## config.mk

```make
export PLATFORM = ihp-sg13g2
export DESIGN_NAME = cu_sequencer_flat
export DESIGN_NICKNAME = d
export VERILOG_FILES = /design/src/rtl/cu_sequencer_pkg.sv /design/src/rtl/cu_sequencer_if.sv /design/src/rtl/cu_wait_timer.sv /design/src/rtl/cu_sequencer.sv /design/src/flat_wrapper.sv
export SDC_FILE = /design/constraint.sdc
export NUM_CORES = 1
export LEC_CHECK = 0
export BUFFER_PORTS_ARGS = -buffer_cell sg13g2_buf_2
export CAP_MARGIN = 0
export CELL_PAD_IN_SITES_DETAIL_PLACEMENT = 1
export CELL_PAD_IN_SITES_GLOBAL_PLACEMENT = 1
export CORE_MARGIN = 20
export CORE_UTILIZATION = 30
export CTS_CLUSTER_SIZE = 8
export DETAILED_ROUTE_END_ITERATION = 12
export GPL_TIMING_DRIVEN = 0
export PLACE_DENSITY_LB_ADDON = 0.1
export SYNTH_ARGS = -nofsm -noshare
export SYNTH_HDL_FRONTEND = slang
export SYNTH_SLANG_ARGS = --single-unit
export TNS_END_PERCENT = 50
```

## constraint.sdc

```tcl
create_clock -name clock -period 1.9 [get_ports clock]
set_input_delay 0.095 -clock clock [delete_from_list [all_inputs] [get_ports clock]]
set_output_delay 0.095 -clock clock [all_outputs]
set_load 0.01 [all_outputs]
```

## src/rtl/cu_sequencer_pkg.sv

```systemverilog
`default_nettype none
// ============================================================================
//  Module      : cu_sequencer_pkg
//  Description : Shared types and constants for the control-unit sequencer:
//                phase encoding, status flag indices and the control-word
//                field offsets it shares with the R-type decoder.
//  Revision    : 1.0 - initial release
// ============================================================================
package cu_sequencer_pkg;

    // Micro-state width shared with the decoder's state/NS fields
    localparam int SEQ_STATE_W = 4;

    // Width of the ALU status flag group {N,Z,C,V}
    localparam int STATUS_W = 4;

    // Sequencer phase encoding
    typedef enum logic [1:0] {
        PH_IDLE  = 2'd0,
        PH_FETCH = 2'd1,
        PH_EXEC  = 2'd2,
        PH_HALT  = 2'd3
    } phase_e;

    // Status flag bit positions
    localparam int STAT_N = 3;
    localparam int STAT_Z = 2;
    localparam int STAT_C = 1;
    localparam int STAT_V = 0;

    // Control-word field offsets common to decoder and sequencer
    localparam int CW_NS_LSB       = 0;
    localparam int CW_NS_W         = SEQ_STATE_W;
    localparam int CW_STATUS_LOAD  = CW_NS_LSB + CW_NS_W;
    localparam int CW_DP_LSB       = CW_STATUS_LOAD + 1;

    // Pack individual ALU flags into the {N,Z,C,V} status word
    function automatic logic [STATUS_W-1:0] pack_flags(
        input logic n,
        input logic z,
        input logic c,
        input logic v
    );
        logic [STATUS_W-1:0] f;
        f         = '0;
        f[STAT_N] = n;
        f[STAT_Z] = z;
        f[STAT_C] = c;
        f[STAT_V] = v;
        return f;
    endfunction

endpackage : cu_sequencer_pkg
`default_nettype wire

```

## src/rtl/cu_sequencer_if.sv

```systemverilog
`default_nettype none
// ============================================================================
//  Module      : cu_sequencer_if
//  Description : Bundles the sequencer's memory handshake, decoder links and
//                datapath status signals. The master modport is the
//                sequencer; the slave modport is its environment.
//  Revision    : 1.0 - initial release
// ============================================================================
interface cu_sequencer_if #(
    parameter int IR_W    = 32,
    parameter int STATE_W = 4,
    parameter int CNT_W   = 16
) ();
    import cu_sequencer_pkg::*;

    // Environment to sequencer
    logic                run;
    logic                mem_ready;
    logic [IR_W-1:0]     mem_data;
    logic [STATE_W-1:0]  NS;
    logic                status_load;
    logic [STATUS_W-1:0] status_in;

    // Sequencer to environment
    logic                fetch_req;
    logic                pc_inc;
    logic [IR_W-1:0]     IR;
    logic [STATE_W-1:0]  state;
    logic [STATUS_W-1:0] status;
    logic                exec;
    logic                fetch_err;
    logic [CNT_W-1:0]    retired;

    modport master (
        input  run, mem_ready, mem_data, NS, status_load, status_in,
        output fetch_req, pc_inc, IR, state, status, exec, fetch_err, retired
    );

    modport slave (
        output run, mem_ready, mem_data, NS, status_load, status_in,
        input  fetch_req, pc_inc, IR, state, status, exec, fetch_err, retired
    );

endinterface : cu_sequencer_if
`default_nettype wire

```

## src/rtl/cu_wait_timer.sv

```systemverilog
`default_nettype none
// ============================================================================
//  Module      : cu_wait_timer
//  Description : Loadable saturating up-counter. The sequencer reloads it on
//                every phase change and uses it both as the fetch wait
//                counter and as the EXEC-length guard.
//  Revision    : 1.0 - initial release
// ============================================================================
module cu_wait_timer #(
    parameter int WIDTH = 5
) (
    input  wire logic             clk_i,
    input  wire logic             rst_ni,
    input  wire logic             load_i,
    input  wire logic [WIDTH-1:0] load_val_i,
    input  wire logic             en_i,
    output logic      [WIDTH-1:0] count_o
);

    localparam logic [WIDTH-1:0] CNT_MAX = '1;

    logic [WIDTH-1:0] count_q;
    logic [WIDTH-1:0] count_d;

    // Load wins over counting; counting stops at all-ones instead of wrapping
    always_comb begin
        count_d = count_q;
        if (load_i) begin
            count_d = load_val_i;
        end else if (en_i && (count_q != CNT_MAX)) begin
            count_d = count_q + WIDTH'(1);
        end
    end

    // Counter register
    always_ff @(posedge clk_i or negedge rst_ni) begin
        if (!rst_ni) begin
            count_q <= '0;
        end else begin
            count_q <= count_d;
        end
    end

    assign count_o = count_q;

endmodule : cu_wait_timer
`default_nettype wire

```

## src/rtl/cu_sequencer.sv

```systemverilog
`default_nettype none
// ============================================================================
//  Module      : cu_sequencer
//  Description : Control-unit sequencer. Fetches instruction words over a
//                req/ready handshake into IR, steps the micro-state from the
//                decoder's NS, latches ALU flags on status_load and counts
//                retired instructions. Fetch timeouts and runaway EXEC
//                sequences park the unit in HALT with fetch_err set.
//  Revision    : 1.0 - initial release
// ============================================================================
module cu_sequencer
    import cu_sequencer_pkg::*;
#(
    parameter int IR_W     = 32,
    parameter int STATE_W  = SEQ_STATE_W,
    parameter int WAIT_MAX = 15,
    parameter int CNT_W    = 16
) (
    input  wire logic           clock,
    input  wire logic           reset_n,
    cu_sequencer_if.master      bus
);

    // EXEC may last at most one pass through every micro-state
    localparam int EXEC_MAX = 1 << STATE_W;
    localparam int TMR_MAX  = (WAIT_MAX > EXEC_MAX) ? WAIT_MAX : EXEC_MAX;
    localparam int TIMER_W  = $clog2(TMR_MAX + 1);

    localparam logic [TIMER_W-1:0] FETCH_LAST = TIMER_W'(WAIT_MAX - 1);
    localparam logic [TIMER_W-1:0] EXEC_LAST  = TIMER_W'(EXEC_MAX - 1);

    // ------------------------------------------------------------------
    // Reset: asserts asynchronously, releases on a clock edge
    // ------------------------------------------------------------------
    logic [1:0] rst_sync_q;
    logic       rst_n_int;

    // Two-stage release synchroniser for the external reset
    always_ff @(posedge clock or negedge reset_n) begin
        if (!reset_n) begin
            rst_sync_q <= 2'b00;
        end else begin
            rst_sync_q <= {rst_sync_q[0], 1'b1};
        end
    end

    assign rst_n_int = rst_sync_q[1];

    // ------------------------------------------------------------------
    // State
    // ------------------------------------------------------------------
    phase_e              phase_q,     phase_d;
    logic [IR_W-1:0]     ir_q,        ir_d;
    logic [STATE_W-1:0]  state_q,     state_d;
    logic [STATUS_W-1:0] status_q,    status_d;
    logic [CNT_W-1:0]    retired_q,   retired_d;
    logic                fetch_err_q, fetch_err_d;

    logic                tmr_load;
    logic                tmr_en;
    logic [TIMER_W-1:0]  tmr_cnt;

    logic                in_fetch;
    logic                in_exec;
    logic                accept;

    assign in_fetch = (phase_q == PH_FETCH);
    assign in_exec  = (phase_q == PH_EXEC);
    assign accept   = in_fetch && bus.mem_ready;

    // ------------------------------------------------------------------
    // Shared wait / EXEC-length timer
    // ------------------------------------------------------------------
    cu_wait_timer #(
        .WIDTH      (TIMER_W)
    ) u_wait_timer (
        .clk_i      (clock),
        .rst_ni     (rst_n_int),
        .load_i     (tmr_load),
        .load_val_i ('0),
        .en_i       (tmr_en),
        .count_o    (tmr_cnt)
    );

    // Restart the timer on every phase change; it only runs in FETCH/EXEC
    always_comb begin
        tmr_load = (phase_d != phase_q) || (phase_q == PH_IDLE) || (phase_q == PH_HALT);
        tmr_en   = in_fetch || in_exec;
    end

    // Next phase and next values of IR, state, status, counters
    always_comb begin
        phase_d     = phase_q;
        ir_d        = ir_q;
        state_d     = state_q;
        status_d    = status_q;
        retired_d   = retired_q;
        fetch_err_d = fetch_err_q;

        case (phase_q)
            PH_IDLE: begin
                if (bus.run) begin
                    phase_d = PH_FETCH;
                end
            end

            PH_FETCH: begin
                if (bus.mem_ready) begin
                    ir_d    = bus.mem_data;
                    state_d = '0;
                    phase_d = PH_EXEC;
                end else if (tmr_cnt >= FETCH_LAST) begin
                    fetch_err_d = 1'b1;
                    phase_d     = PH_HALT;
                end
            end

            PH_EXEC: begin
                // The control word is applied every EXEC cycle, including
                // the one that completes the instruction
                state_d = bus.NS;
                if (bus.status_load) begin
                    status_d = bus.status_in;
                end
                if (bus.NS == '0) begin
                    retired_d = retired_q + CNT_W'(1);
                    phase_d   = bus.run ? PH_FETCH : PH_IDLE;
                end else if (tmr_cnt >= EXEC_LAST) begin
                    // Decoder never returned to state 0: treat as a hang
                    fetch_err_d = 1'b1;
                    phase_d     = PH_HALT;
                end
            end

            PH_HALT: begin
                phase_d = PH_HALT;
            end

            default: begin
                phase_d = PH_IDLE;
            end
        endcase
    end

    // Sequencer registers
    always_ff @(posedge clock or negedge rst_n_int) begin
        if (!rst_n_int) begin
            phase_q     <= PH_IDLE;
            ir_q        <= '0;
            state_q     <= '0;
            status_q    <= '0;
            retired_q   <= '0;
            fetch_err_q <= 1'b0;
        end else begin
            phase_q     <= phase_d;
            ir_q        <= ir_d;
            state_q     <= state_d;
            status_q    <= status_d;
            retired_q   <= retired_d;
            fetch_err_q <= fetch_err_d;
        end
    end

    // ------------------------------------------------------------------
    // Outputs: strobes decode from phase, everything else is registered
    // ------------------------------------------------------------------
    assign bus.fetch_req = in_fetch;
    assign bus.pc_inc    = accept;
    assign bus.exec      = in_exec;
    assign bus.IR        = ir_q;
    assign bus.state     = state_q;
    assign bus.status    = status_q;
    assign bus.fetch_err = fetch_err_q;
    assign bus.retired   = retired_q;

endmodule : cu_sequencer
`default_nettype wire

```

## src/flat_wrapper.sv

```systemverilog
// flat-port wrapper written by rule: the top's interface ports become plain ports
module cu_sequencer_flat import cu_sequencer_pkg::*;
#(
    parameter int IR_W     = 32,
    parameter int STATE_W  = SEQ_STATE_W,
    parameter int WAIT_MAX = 15,
    parameter int CNT_W    = 16
)
  (clock, reset_n, bus_run, bus_mem_ready, bus_mem_data, bus_NS, bus_status_load, bus_status_in, bus_fetch_req, bus_pc_inc, bus_IR, bus_state, bus_status, bus_exec, bus_fetch_err, bus_retired);
  cu_sequencer_if #(.IR_W(IR_W), .STATE_W(STATE_W), .CNT_W(CNT_W)) bus_i ();
  input  wire logic clock;
  input  wire logic reset_n;
  input wire logic [$bits(bus_i.run)-1:0] bus_run;
  input wire logic [$bits(bus_i.mem_ready)-1:0] bus_mem_ready;
  input wire logic [$bits(bus_i.mem_data)-1:0] bus_mem_data;
  input wire logic [$bits(bus_i.NS)-1:0] bus_NS;
  input wire logic [$bits(bus_i.status_load)-1:0] bus_status_load;
  input wire logic [$bits(bus_i.status_in)-1:0] bus_status_in;
  output wire logic [$bits(bus_i.fetch_req)-1:0] bus_fetch_req;
  output wire logic [$bits(bus_i.pc_inc)-1:0] bus_pc_inc;
  output wire logic [$bits(bus_i.IR)-1:0] bus_IR;
  output wire logic [$bits(bus_i.state)-1:0] bus_state;
  output wire logic [$bits(bus_i.status)-1:0] bus_status;
  output wire logic [$bits(bus_i.exec)-1:0] bus_exec;
  output wire logic [$bits(bus_i.fetch_err)-1:0] bus_fetch_err;
  output wire logic [$bits(bus_i.retired)-1:0] bus_retired;
  assign bus_i.run = bus_run;
  assign bus_i.mem_ready = bus_mem_ready;
  assign bus_i.mem_data = bus_mem_data;
  assign bus_i.NS = bus_NS;
  assign bus_i.status_load = bus_status_load;
  assign bus_i.status_in = bus_status_in;
  assign bus_fetch_req = bus_i.fetch_req;
  assign bus_pc_inc = bus_i.pc_inc;
  assign bus_IR = bus_i.IR;
  assign bus_state = bus_i.state;
  assign bus_status = bus_i.status;
  assign bus_exec = bus_i.exec;
  assign bus_fetch_err = bus_i.fetch_err;
  assign bus_retired = bus_i.retired;
  cu_sequencer #(.IR_W(IR_W), .STATE_W(STATE_W), .WAIT_MAX(WAIT_MAX), .CNT_W(CNT_W)) u_core (.clock(clock), .reset_n(reset_n), .bus(bus_i));
endmodule
```

; ---- Word-level counts from Yosys, hierarchy flattened
; Cells that the tools add are included.
[classes]
bitwise = 0
muxes = 16
n_div = 0
n_reduce_logical = 14
add_sub_neg = 2
eq_ne = 10
multipliers = 0
shift = 0
magnitude_cmp = 2
[op_table]
columns = op, n
row1 = 16-bit by 1-bit adder with 16-bit output (second input constant), 1
row2 = 5-bit by 4-bit >= comparator with 1-bit output (second input constant), 2
row3 = 2-bit 2-to-1 mux, 5
row4 = 5-bit 2-to-1 mux, 2
row5 = 2-bit != test (second input constant), 5
row6 = 2-bit one-hot mux with 4 select lines, 1
row7 = 4-bit one-hot mux with 2 select lines, 1
row8 = 2-bit AND reduction, 4
row9 = 5-bit by 1-bit adder with 5-bit output (second input constant), 1
row10 = 1-bit 2-to-1 mux, 5
row11 = 5-bit != test (second input constant), 1
row12 = 5-bit AND reduction, 1
row13 = 2-bit equality test (second input constant), 2
row14 = 4-bit logical NOT, 1
row15 = 4-bit 2-to-1 mux, 1
row16 = 2-bit nonzero test, 2
row17 = 1-bit logical OR, 3
row18 = 2-bit by 1-bit equality test with 1-bit output (second input constant), 1
row19 = 1-bit logical AND, 2
row20 = 2-bit logical NOT, 1
row21 = 2-bit != test, 1
row22 = 1-bit one-hot mux with 2 select lines, 1
[word_totals]
latchBits = 0
elab_cells = 52
romBits = 0
mem_bits_rw = 0
n_memories = 0
regBits = 66
in_bits = 45

; ---- Logic depth before layout (Yosys ltp)
; Gate-level depths: netlist of the first run.
[depth]
word_depth = 8
depth_mapped = 6

; ---- Hierarchy
; Synthesis of the first run repeated with hierarchy kept, for this count alone.
[unflattened]
cells_unflattened = 219
area_unflattened_um2 = 5063.9
[by_module_without_submodules]
columns = module, n_inst, area_each_um2, cells_each
row1 = cu_sequencer, 1, 4565.0, 188
row2 = cu_wait_timer, 1, 498.9, 31

; ---- Least setup slack after synthesis of the first run
; No wires, ideal clock.
[synth_timing]
kind = reg-to-reg
start = register u_core.phase_q[0]
end = register u_core.ir_q[10] (netlist: u_core.bus.IR[10])
path_slack_ns = 0.838
required_ns = 1.782
setup_time_ns = 0.118
path_stages_with_launch = 6
arrival_ns = 0.944
cell_sequence = dfrbpq_1 nor2b_1 nand2_1 buf_2 buf_1 mux2_1
[synth_via]
elab_chain_len = 2
[synth_rtl]
columns = element, line_no
row1 = from (decl), cu_sequencer.sv:52  ; phase_e phase_q, phase_d;
row2 = from (signal assigned), cu_sequencer.sv:155  ; phase_q <= phase_d;
row3 = 2-bit by 1-bit equality test with 1-bit output, --
row4 = via bus_fetch_req, flat_wrapper.sv:19  ; output wire logic [$bits(bus_i.fetch_req)-1:0] bus_fetch_req;
row5 = 2-bit AND reduction (no source line), --
row6 = to (signal assigned), cu_sequencer.sv:156  ; ir_q <= ir_d;
row7 = to (decl), cu_sequencer.sv:53  ; logic [IR_W-1:0] ir_q, ir_d;
; The timed path passes the listed nets, and every way through them passes these cells.
; A chain may end at the register's enable or synchronous reset.

; ---- Final worst setup path of the first run
[layout_timing]
start = register u_core.phase_q[0]
end = register u_core.ir_q[14] (netlist: u_core.bus.IR[14])
[layout_via]
elab_chain_len = 2
[layout_rtl]
columns = element, line_no
row1 = 2-bit by 1-bit equality test with 1-bit output, cu_sequencer.sv:100  ; case (phase_q)
row2 = 2-bit AND reduction (no source line), --
; Every way passes these cells.

==> flow_summary.ini, run 1 <==
[layout]
final_net_count = 419
post_route_cells_drive_above_1_share_pct = 32.6
multi_input_area_um2 = 1470
ff_latch_area_um2 = 3180
antenna-diode-count = 0
nFillCells = 984
synthToLayoutAreaGrowth_pct = 47.0
fin_cells = 387
postLayoutCellArea_um2 = 7000

[drt]
via_to_cell_ratio = 5.37
dr_total_vias = 2077
drtPass1Iterations = 4
detailedRoute.firstIterationViolations = 69
wl_per_cell_um = 30.6
drt_drc_violations_left = 0
antenna_violating_nets_post_route = 0
totalWireLength_mm = 11.8

[critical_path]
maximum_fanout_encountered_on_the_critical_timing_path = 8
r2r_end = u_core.bus.IR[14]$_DFFE_PN0P_
path_class = reg -> reg
critPathSlowestCell = dfrbpq_1
timing.rr.start = u_core.phase_q[0]$_DFF_PN0_
worst-r2r-setup-slack_ns = 0.45
crit_path_end_kind = flip-flop
crit_arrival_ns = 1.66
cp_common_cell = buf_1
delay_heaviest_family_cp = buffers and inverters
cp_cell_sequence = nor2b_1, nand2_1, buf_2, buf_1, buf_1, buf_1, mux2_1
cpPeakStageDelay_ns = 0.22
critical_path_launch_point_type = flip-flop
cp_num_buf_inv = 4
depth_of_the_worst_register_to_register_path = 7
data_required_critical_path_ns = 2.11

[die]
chipWidth_um = 166
placeableCoreArea_um2 = 15200
placementRows = 32
vertical_die_dimension_um = 166
initial_utilization_pct = 31.3
die_area_um2 = 27500
well_tap_count = 0
top_level_ports = 105

[worst_hold_path]
timing.hold.worst_path_depth = 3
hold-path-endpoint = u_core.bus.status[2]$_DFFE_PN0P_
worstHoldStart = bus_status_load
holdCritPathClass = in -> reg

[yosys]
synth_ff_type = dfrbpq_1
proportion_of_netlist_area_held_by_the_largest_area_contributor_pct = 66.9
post-synth-top-count-cell = dfrbpq_1
synth.net_count = 237
ys_top_cells_by_area = dfrbpq_1 (67%), mux2_1 (14%), xnor2_1 (3.7%)
synthDominantAreaCellType = dfrbpq_1
synth-seq-cells = 65
mapped_area_um2 = 4760
synth.yosys.warnings = 1
synth_seq_area_share_pct = 66.9
synthesis.instances = 192
yosysUniqueCellTypes = 28
avgSynthCellArea_um2 = 24.8
synth.cells.most_frequent = dfrbpq_1 (65), mux2_1 (36), xnor2_1 (12), inv_1 (9), nand2_1 (9)

[place]
place.gp.congestion = 0.571
dpl-instance-area_um2 = 5820
place_inst = 312
numPortBuffers = 104
detailed_place_hpwl_mm = 8.60

[global_route]
grt_antenna_before_repair = 0
grt_pass1_vias = 2436
global_route.overflow_total = 0
grt_start_max_net_pins = 17
grt_pass1_wl_mm = 18.1
grt.total_usage_pct = 6.07

[clock_network]
cts_resized = 0
cts-htree-levels = 4
cts_buffers = 17
clk_latency_ns = 0.33
cts_tree = built
ctsRootBufferMaster = buf_4
clk_pin_slew_ns = 0.04
cts.path.max_buffers = 2
clock-sinks = 65

[pwr]
vdd_drop_max_uv = 5680
power-per-cell-area_nw_per_um2 = 437
leakage_uw = 0.538

[sta]
setup_repair_after_global_routing_missed_its_margin = no
maxSlewHeadroom_pct = 90.1
finalSetupViolations = 0
final-hold-violation-count = 0
final.period_utilization_pct = 76.3
min_period_ns = 1.45
max_freq_mhz = 690
clock_skew_ns = 0.00376
fanout_violations = 1
max_slew.worst_pin.slew_ns = 0.249
timing_max_transition_violations_final = 0

[run]
maxCapViolations = 0

[outcome]
failing_checks = fanout limit
status = finished with violations
[worst max-delay path by stage]
stage,start,end,slack (ns),cells past startpoint
2_1_floorplan,u_core.rst_sync_q[1]$_DFF_PN0_,u_core.bus.IR[0]$_DFFE_PN0P_,0.45,0
3_3_place_gp,u_core.rst_sync_q[1]$_DFF_PN0_,u_core.bus.IR[30]$_DFFE_PN0P_,-0.06,0
3_5_place_dp,u_core.phase_q[0]$_DFF_PN0_,u_core.bus.IR[11]$_DFFE_PN0P_,0.44,7
4_1_cts,u_core.phase_q[0]$_DFF_PN0_,u_core.bus.IR[11]$_DFFE_PN0P_,0.39,7
5_1_grt,u_core.phase_q[0]$_DFF_PN0_,bus_pc_inc,0.27,6
6_report,u_core.phase_q[0]$_DFF_PN0_,u_core.bus.IR[14]$_DFFE_PN0P_,0.45,7
[layer usage]
metal / track usage (%) / routed length, µm / share of wire [%] / vias to the layer above
Metal1: - / - / - / 1089
Metal2: 15.4 / 6650 / 56 / 976
Metal5: 0 / 0 / 0 / -
Metal4: 0 / 58 / 0.49 / 0
Metal3: 9.57 / 5120 / 43 / 12
[logic make-up (layout without fill, tap and decap cells)]
group / after synthesis / after routing / synth area share (%)
buffers and inverters: 15 / 210 / 2.13
AOI/OAI and AO/OA: 11 / 11 / 2.32
muxes: 36 / 36 / 13.7
other: 1 / 1 / 0.152
DFF: 65 / 65 / 66.9
and+or+nand+nor: 45 / 45 / 8.99
xor gates and xnor gates: 19 / 19 / 5.79
[state kept, by name (all words and copies together), names as in the netlist]
| signal | flops |
|---|---|
| u_core.bus.fetch_err | 1 |
| u_core.rst_sync_q | 2 |
| u_core.bus.retired | 16 |
| u_core.bus.state | 4 |
| u_core.bus.status | 4 |
| u_core.u_wait_timer.count_o | 4 |
| u_core.bus.IR | 32 |
| u_core.phase_q | 2 |
[layout make-up]
type / instances / share of cell area (%)
inverter: 9 / 0.700
sequential: 65 / 45.5
buffer: 6 / 0.752
clock inverter: 15 / 1.17
timing repair buffer: 163 / 25.2
tie: 1 / 0.104
multi-input combinational: 111 / 21.0
clock buffer: 17 / 5.60
[where the power goes]
part / switching (µW) / internal (µW)
Combinational: 44.0 / 80.2
Sequential: 4.13 / 1850
Clock: 424 / 657
[metrics by stage]
| stage | util (%) | hold WS [ns] | setup WS (ns) | total power (µW) | TNS, ns |
|---|---|---|---|---|---|
| 2_1_floorplan | - | 0.184 | 0.448 | 1890 | 0 |
| 3_3_place_gp | 37.5 | 0.186 | -0.0623 | 1940 | -2.78 |
| 3_5_place_dp | 38.3 | 0.188 | 0.442 | 1940 | 0 |
| 4_1_cts | 46.0 | 0.0781 | 0.389 | 3090 | 0 |
| 5_1_grt | 46.0 | 0.0748 | 0.272 | 3160 | 0 |
| 6_report | 46.0 | 0.0968 | 0.450 | 3060 | 0 |
[what timing repair did]
action,CTS,global route
endpoints found under the hold margin,44,0
hold buffers,43,0
setup buffers,0,0
[worst min-delay path: cells and delay by family]
| kind | cells | cell delay, ns |
|---|---|---|
| muxes | 1 | 0.12 |
| and+or+nand+nor | 1 | 0.09 |
| buffers and inverters | 1 | 0.06 |
[cells in the final DEF, fill, tap and decap left out, types with 3 or more instances in the layout]
| cell | count |
|---|---|
| xor2_1 | 7 |
| buf_1 | 20 |
| o21ai_1 | 6 |
| nor2_1 | 8 |
| inv_1 | 24 |
| and2_1 | 3 |
| nand3_1 | 8 |
| mux2_1 | 36 |
| buf_8 | 16 |
| dfrbpq_1 | 65 |
| nand2_1 | 9 |
| buf_2 | 105 |
| dlygate4sd3_1 | 43 |
| nand4_1 | 6 |
| xnor2_1 | 12 |
(Power assumes the default switching activity.)
==> run 2: changes to the inputs <==
clock period = 1.5 ns   (was 1.9 ns; I/O delays follow)
==> run 2 against run 1 <==
  * Highest routed layer unchanged
  * Sequential power rose by 26%
  * The run still ends with fanout limit unresolved
  * Critical path depth is the same
  * Non-clock buffer count stayed put
  * Register-to-register slack worse by 0.27 ns
  * Clock skew is essentially flat
  * Worst setup slack lost 0.27 ns
  * Die area unchanged
  * Cell count is the same
  * Sequential cell count stayed put
  * Via count rose by 0.19%
  * Routed wire length hardly changed
==> flow_summary.ini, run 2 (same netlist as run 1, synthesis figures left out) <==
[global_route]
global_route.overflow_total = 0
grt_pass1_wl_mm = 18.1
grt_pass1_vias = 2439
grt_antenna_before_repair = 0
grt_start_max_net_pins = 17
grt.total_usage_pct = 6.07

[place]
place.gp.congestion = 0.571
preCtsSetupSlack_ns = 0.0416
detailed_place_hpwl_mm = 8.60
numPortBuffers = 104
dpl-instance-area_um2 = 5820

[drt]
detailedRoute.firstIterationViolations = 64
totalWireLength_mm = 11.8
wl_per_cell_um = 30.6
drt_drc_violations_left = 0
drtPass1Iterations = 4
via_to_cell_ratio = 5.38
dr_total_vias = 2081
antenna_violating_nets_post_route = 0

[critical_path]
critPathSlowestCell = dfrbpq_1
crit_path_end_kind = flip-flop
cp_cell_sequence = nor2b_2, nand2_1, buf_2, buf_2, buf_1, buf_1, mux2_1
timing.rr.start = u_core.phase_q[0]$_DFF_PN0_
cp_num_buf_inv = 4
data_required_critical_path_ns = 1.71
r2r_end = u_core.bus.IR[28]$_DFFE_PN0P_
crit_arrival_ns = 1.53
delay_heaviest_family_cp = buffers and inverters
critical_path_launch_point_type = flip-flop
cpPeakStageDelay_ns = 0.22
cp.depth = 7
worst-r2r-setup-slack_ns = 0.18
maximum_fanout_encountered_on_the_critical_timing_path = 8
depth_of_the_worst_register_to_register_path = 7
crit_path_start = u_core.phase_q[0]$_DFF_PN0_
path_class = reg -> reg

[clock_network]
ctsRootBufferMaster = buf_4
cts.path.max_buffers = 2
post-cts-setup-buffers = 0
clk_latency_ns = 0.33
clk_pin_slew_ns = 0.03
cts_tree = built
cts-htree-levels = 4
clock-sinks = 65
cts_buffers = 17

[pwr]
power-per-cell-area_nw_per_um2 = 552
leakage_uw = 0.538
vdd_drop_max_uv = 7200
post-layout-total-power_uw = 3870

[sta]
min_period_ns = 1.32
maxSlewHeadroom_pct = 90.1
timing_max_transition_violations_final = 0
setup_repair_after_global_routing_missed_its_margin = no
hold_slack_ns = 0.0754
clock_skew_ns = 0.00370
max_slew.worst_pin.slew_ns = 0.249
final.setup.worst_slack_ns = 0.184
finalSetupViolations = 0
total_negative_setup_slack_ns = 0
fanout_violations = 1
final-hold-violation-count = 0
final.period_utilization_pct = 87.7
max_freq_mhz = 760

[layout]
largest_reg_flops = 32
antenna-diode-count = 0
final_common_cell = buf_2
synthToLayoutAreaGrowth_pct = 47.1
final_net_count = 419
post_route_cells_drive_above_1_share_pct = 33.6
postLayoutCellArea_um2 = 7010
most-common-layout-cells = buf_2 (108), dfrbpq_1 (65), dlygate4sd3_1 (43), mux2_1 (36), inv_1 (24)

[die]
placementRows = 32
placeableCoreArea_um2 = 15200
die_area_um2 = 27500
well_tap_count = 0
initial_utilization_pct = 31.3
vertical_die_dimension_um = 166
chipWidth_um = 166
top_level_ports = 105

[worst_hold_path]
hold-path-endpoint = u_core.bus.status[2]$_DFFE_PN0P_
worstHoldStart = bus_status_load
timing.hold.worst_path_depth = 3
holdCritPathClass = in -> reg

[run]
maxCapViolations = 0

[outcome]
status = finished with violations
failing_checks = fanout limit
-- run 2: cell count changes in the layout (fill, tap and decap cells not counted) --
cell / previous run / this run
nor2b_2: 0 / 1
buf_2: 105 / 108
buf_1: 20 / 17
nor2b_1: 2 / 1
-- run 2: tightest hold or removal path, delay by kind of cell --
family        cells  cell delay (ns)
mux               1             0.12
simple gates      1             0.09
buf+inv           1             0.06
-- run 2: final cells by class --
class / instances / area [µm²]
plain buffers: 6 / 52.6
tie cells: 1 / 7.26
clock buffers: 17 / 392
clock inverters: 15 / 81.6
inverters: 9 / 49.0
flip-flops and latches: 65 / 3180
fillers: 982 / 8210
multi-input cells: 111 / 1470
repair buffers: 163 / 1770
-- run 2: where the power goes --
group          switching [µW]  internal (µW)  total [µW]
clock network             535            833        1370
registers                5.23           2340        2340
logic                    55.6            102         157
total                     596           3270        3870
-- run 2: per-stage QoR --
stage	instances	util, %
CTS	387	46.0
finish	387	46.1
global route	387	46.1
global placement	296	37.5
detailed placement	312	38.3
floorplan	192	-
-- run 2: how the worst max path moves through the flow --
stage | endpoint | slack, ns
after floorplan | u_core.bus.IR[0]$_DFFE_PN0P_ | 0.05
after global placement | u_core.bus.IR[30]$_DFFE_PN0P_ | -0.46
after detailed placement | u_core.bus.IR[11]$_DFFE_PN0P_ | 0.04
after CTS | u_core.bus.IR[21]$_DFFE_PN0P_ | 0.04
after global routing | bus_pc_inc | 0.06
final | u_core.bus.IR[28]$_DFFE_PN0P_ | 0.18
-- run 2: what timing repair did --
item / in CTS / in global routing
hold buffers: 43 / 0
setup endpoints to repair: 4 / 10
hold endpoints to repair: 44 / 0
gates resized for setup: 2 / 2
-- run 2: metal layers --
| metal | routed length (µm) | track usage (%) | up-vias | part of all wire, % |
|---|---|---|---|---|
| Metal5 | 0 | 0 | - | 0 |
| Metal4 | 59 | 0 | 0 | 0.50 |
| Metal3 | 5130 | 9.57 | 12 | 43 |
| Metal2 | 6640 | 15.4 | 980 | 56 |
| Metal1 | - | - | 1089 | - |
==> run 3: changes to the inputs <==
HOLD_SLACK_MARGIN = 0.1   (was default)
TNS_END_PERCENT = default   (was 50)
==> run 3 against run 2 <==
  * The run still ends with fanout limit unresolved
  * Clock skew about the same
  * Core utilization up 0.43 points
  * Total power about the same
  * Critical path type unchanged
  * Critical endpoint is now u_core.bus.status[0]$_DFFE_PN0P_
  * Largest cell class unchanged
  * Largest power group unchanged
  * Highest routed layer unchanged
==> flow_summary.ini, run 3 (same netlist as run 1, synthesis figures left out) <==
[drt]
drt_drc_violations_left = 0
totalWireLength_mm = 11.9
antenna_violating_nets_post_route = 0
detailedRoute.firstIterationViolations = 66
via_to_cell_ratio = 5.37
wl_per_cell_um = 30.5
drtPass1Iterations = 4
dr_total_vias = 2099

[place]
numPortBuffers = 104
detailed_place_hpwl_mm = 8.60
dpl-instance-area_um2 = 5820
preCtsSetupSlack_ns = 0.0416
place_inst = 312
place.gp.congestion = 0.571

[critical_path]
crit_path_end_kind = flip-flop
critical_path_launch_point_type = flip-flop
data_required_critical_path_ns = 1.71
cp_num_buf_inv = 2
critPathSlowestCell = dlygate4sd3_1
maximum_fanout_encountered_on_the_critical_timing_path = 5
path_class = reg -> reg
cpPeakStageDelay_ns = 0.39
delay_heaviest_family_cp = buffers and inverters
cp_cell_sequence = nand2b_2, inv_1, nand2_1, mux2_1, dlygate4sd3_1
crit_arrival_ns = 1.53

[sta]
setup_repair_after_global_routing_missed_its_margin = no
final-hold-violation-count = 0
finalSetupViolations = 0
hold_slack_ns = 0.197
maxSlewHeadroom_pct = 90.1
min_period_ns = 1.32
final.setup.worst_slack_ns = 0.183
timing_max_transition_violations_final = 0
final.period_utilization_pct = 87.8
clock_skew_ns = 0.00379
max_slew.worst_pin.slew_ns = 0.249
max_freq_mhz = 759
fanout_violations = 1

[layout]
final_net_count = 423
final_common_cell = buf_2
most-common-layout-cells = buf_2 (108), dfrbpq_1 (65), dlygate4sd3_1 (47), mux2_1 (36), inv_1 (24)
antenna-diode-count = 0
post_route_cells_drive_above_1_share_pct = 33.2
largest_reg_flops = 32
postLayoutCellArea_um2 = 7070
fin_cells = 391
synthToLayoutAreaGrowth_pct = 48.5

[global_route]
global_route.overflow_total = 0
grt_pass1_vias = 2456
grt_start_max_net_pins = 17
grt.total_usage_pct = 6.13
grt_pass1_wl_mm = 18.3
grt_antenna_before_repair = 0

[clock_network]
cts.path.max_buffers = 2
post-cts-setup-buffers = 0
ctsRootBufferMaster = buf_4
clock-sinks = 65
clk_latency_ns = 0.33
clk_pin_slew_ns = 0.03
cts_buffers = 17
cts-htree-levels = 4
cts_tree = built

[outcome]
status = finished with violations
failing_checks = fanout limit

[die]
chipWidth_um = 166
die_area_um2 = 27500
placementRows = 32
placeableCoreArea_um2 = 15200
well_tap_count = 0
top_level_ports = 105
vertical_die_dimension_um = 166
initial_utilization_pct = 31.3

[pwr]
leakage_uw = 0.534
vdd_drop_max_uv = 7200
post-layout-total-power_uw = 3870
power-per-cell-area_nw_per_um2 = 547

[worst_hold_path]
holdCritPathClass = reg -> reg

[run]
maxCapViolations = 0
[run 3: area by class of cell]
class | count | area, µm²
Fill cell | 980 | 8140
Multi-Input combinational cell | 111 | 1470
Clock inverter | 15 | 81.6
Tie cell | 1 | 7.26
Buffer | 6 | 52.6
Inverter | 9 | 49.0
Timing Repair Buffer | 167 | 1830
Sequential cell | 65 | 3180
Clock buffer | 17 | 392
[run 3: where the power goes]
group / switching [µW] / total, µW / internal, µW
logic: 55.4 / 157 / 102
clock network: 537 / 1370 / 833
registers: 5.23 / 2340 / 2340
total: 598 / 3870 / 3270
[run 3: worst paths after layout]
| path | start | end | slack (ns) | cells after the start |
|---|---|---|---|---|
| min in group asynchronous | reset_n | u_core.rst_sync_q[1]$_DFF_PN0_ | 0.27 | 2 |
| max reg2reg | u_core.phase_q[0]$_DFF_PN0_ | u_core.bus.status[0]$_DFFE_PN0P_ | 0.18 | 5 |
| min | u_core.rst_sync_q[0]$_DFF_PN0_ | u_core.rst_sync_q[1]$_DFF_PN0_ | 0.20 | 0 |
| max | u_core.phase_q[0]$_DFF_PN0_ | u_core.bus.status[0]$_DFFE_PN0P_ | 0.18 | 5 |
| max in group asynchronous | u_core.rst_sync_q[1]$_DFF_PN0_ | u_core.bus.IR[16]$_DFFE_PN0P_ | 0.28 | 4 |
| min reg2reg | u_core.rst_sync_q[0]$_DFF_PN0_ | u_core.rst_sync_q[1]$_DFF_PN0_ | 0.20 | 0 |
[run 3: metal layers]
layer / share of wire (%) / vias up / GRT usage, % / wire length [µm]
Metal1: - / 1096 / - / -
Metal2: 56 / 987 / 15.6 / 6640
Metal3: 43 / 16 / 9.61 / 5140
Metal4: 1.2 / 0 / 0 / 145
Metal5: 0 / - / 0 / 0
[run 3: through the flow]
stage                     utilization, %  TNS [ns]
after floorplan                        -         0
after global placement              37.5    -27.98
after detailed placement            38.3         0
after CTS                           46.5         0
after global routing                46.5         0
final                               46.5         0
[run 3: repair_timing]
item,CTS,global route
gates resized for setup,2,2
endpoints found under the setup margin,4,10
hold buffers,47,0
endpoints found under the hold margin,48,0
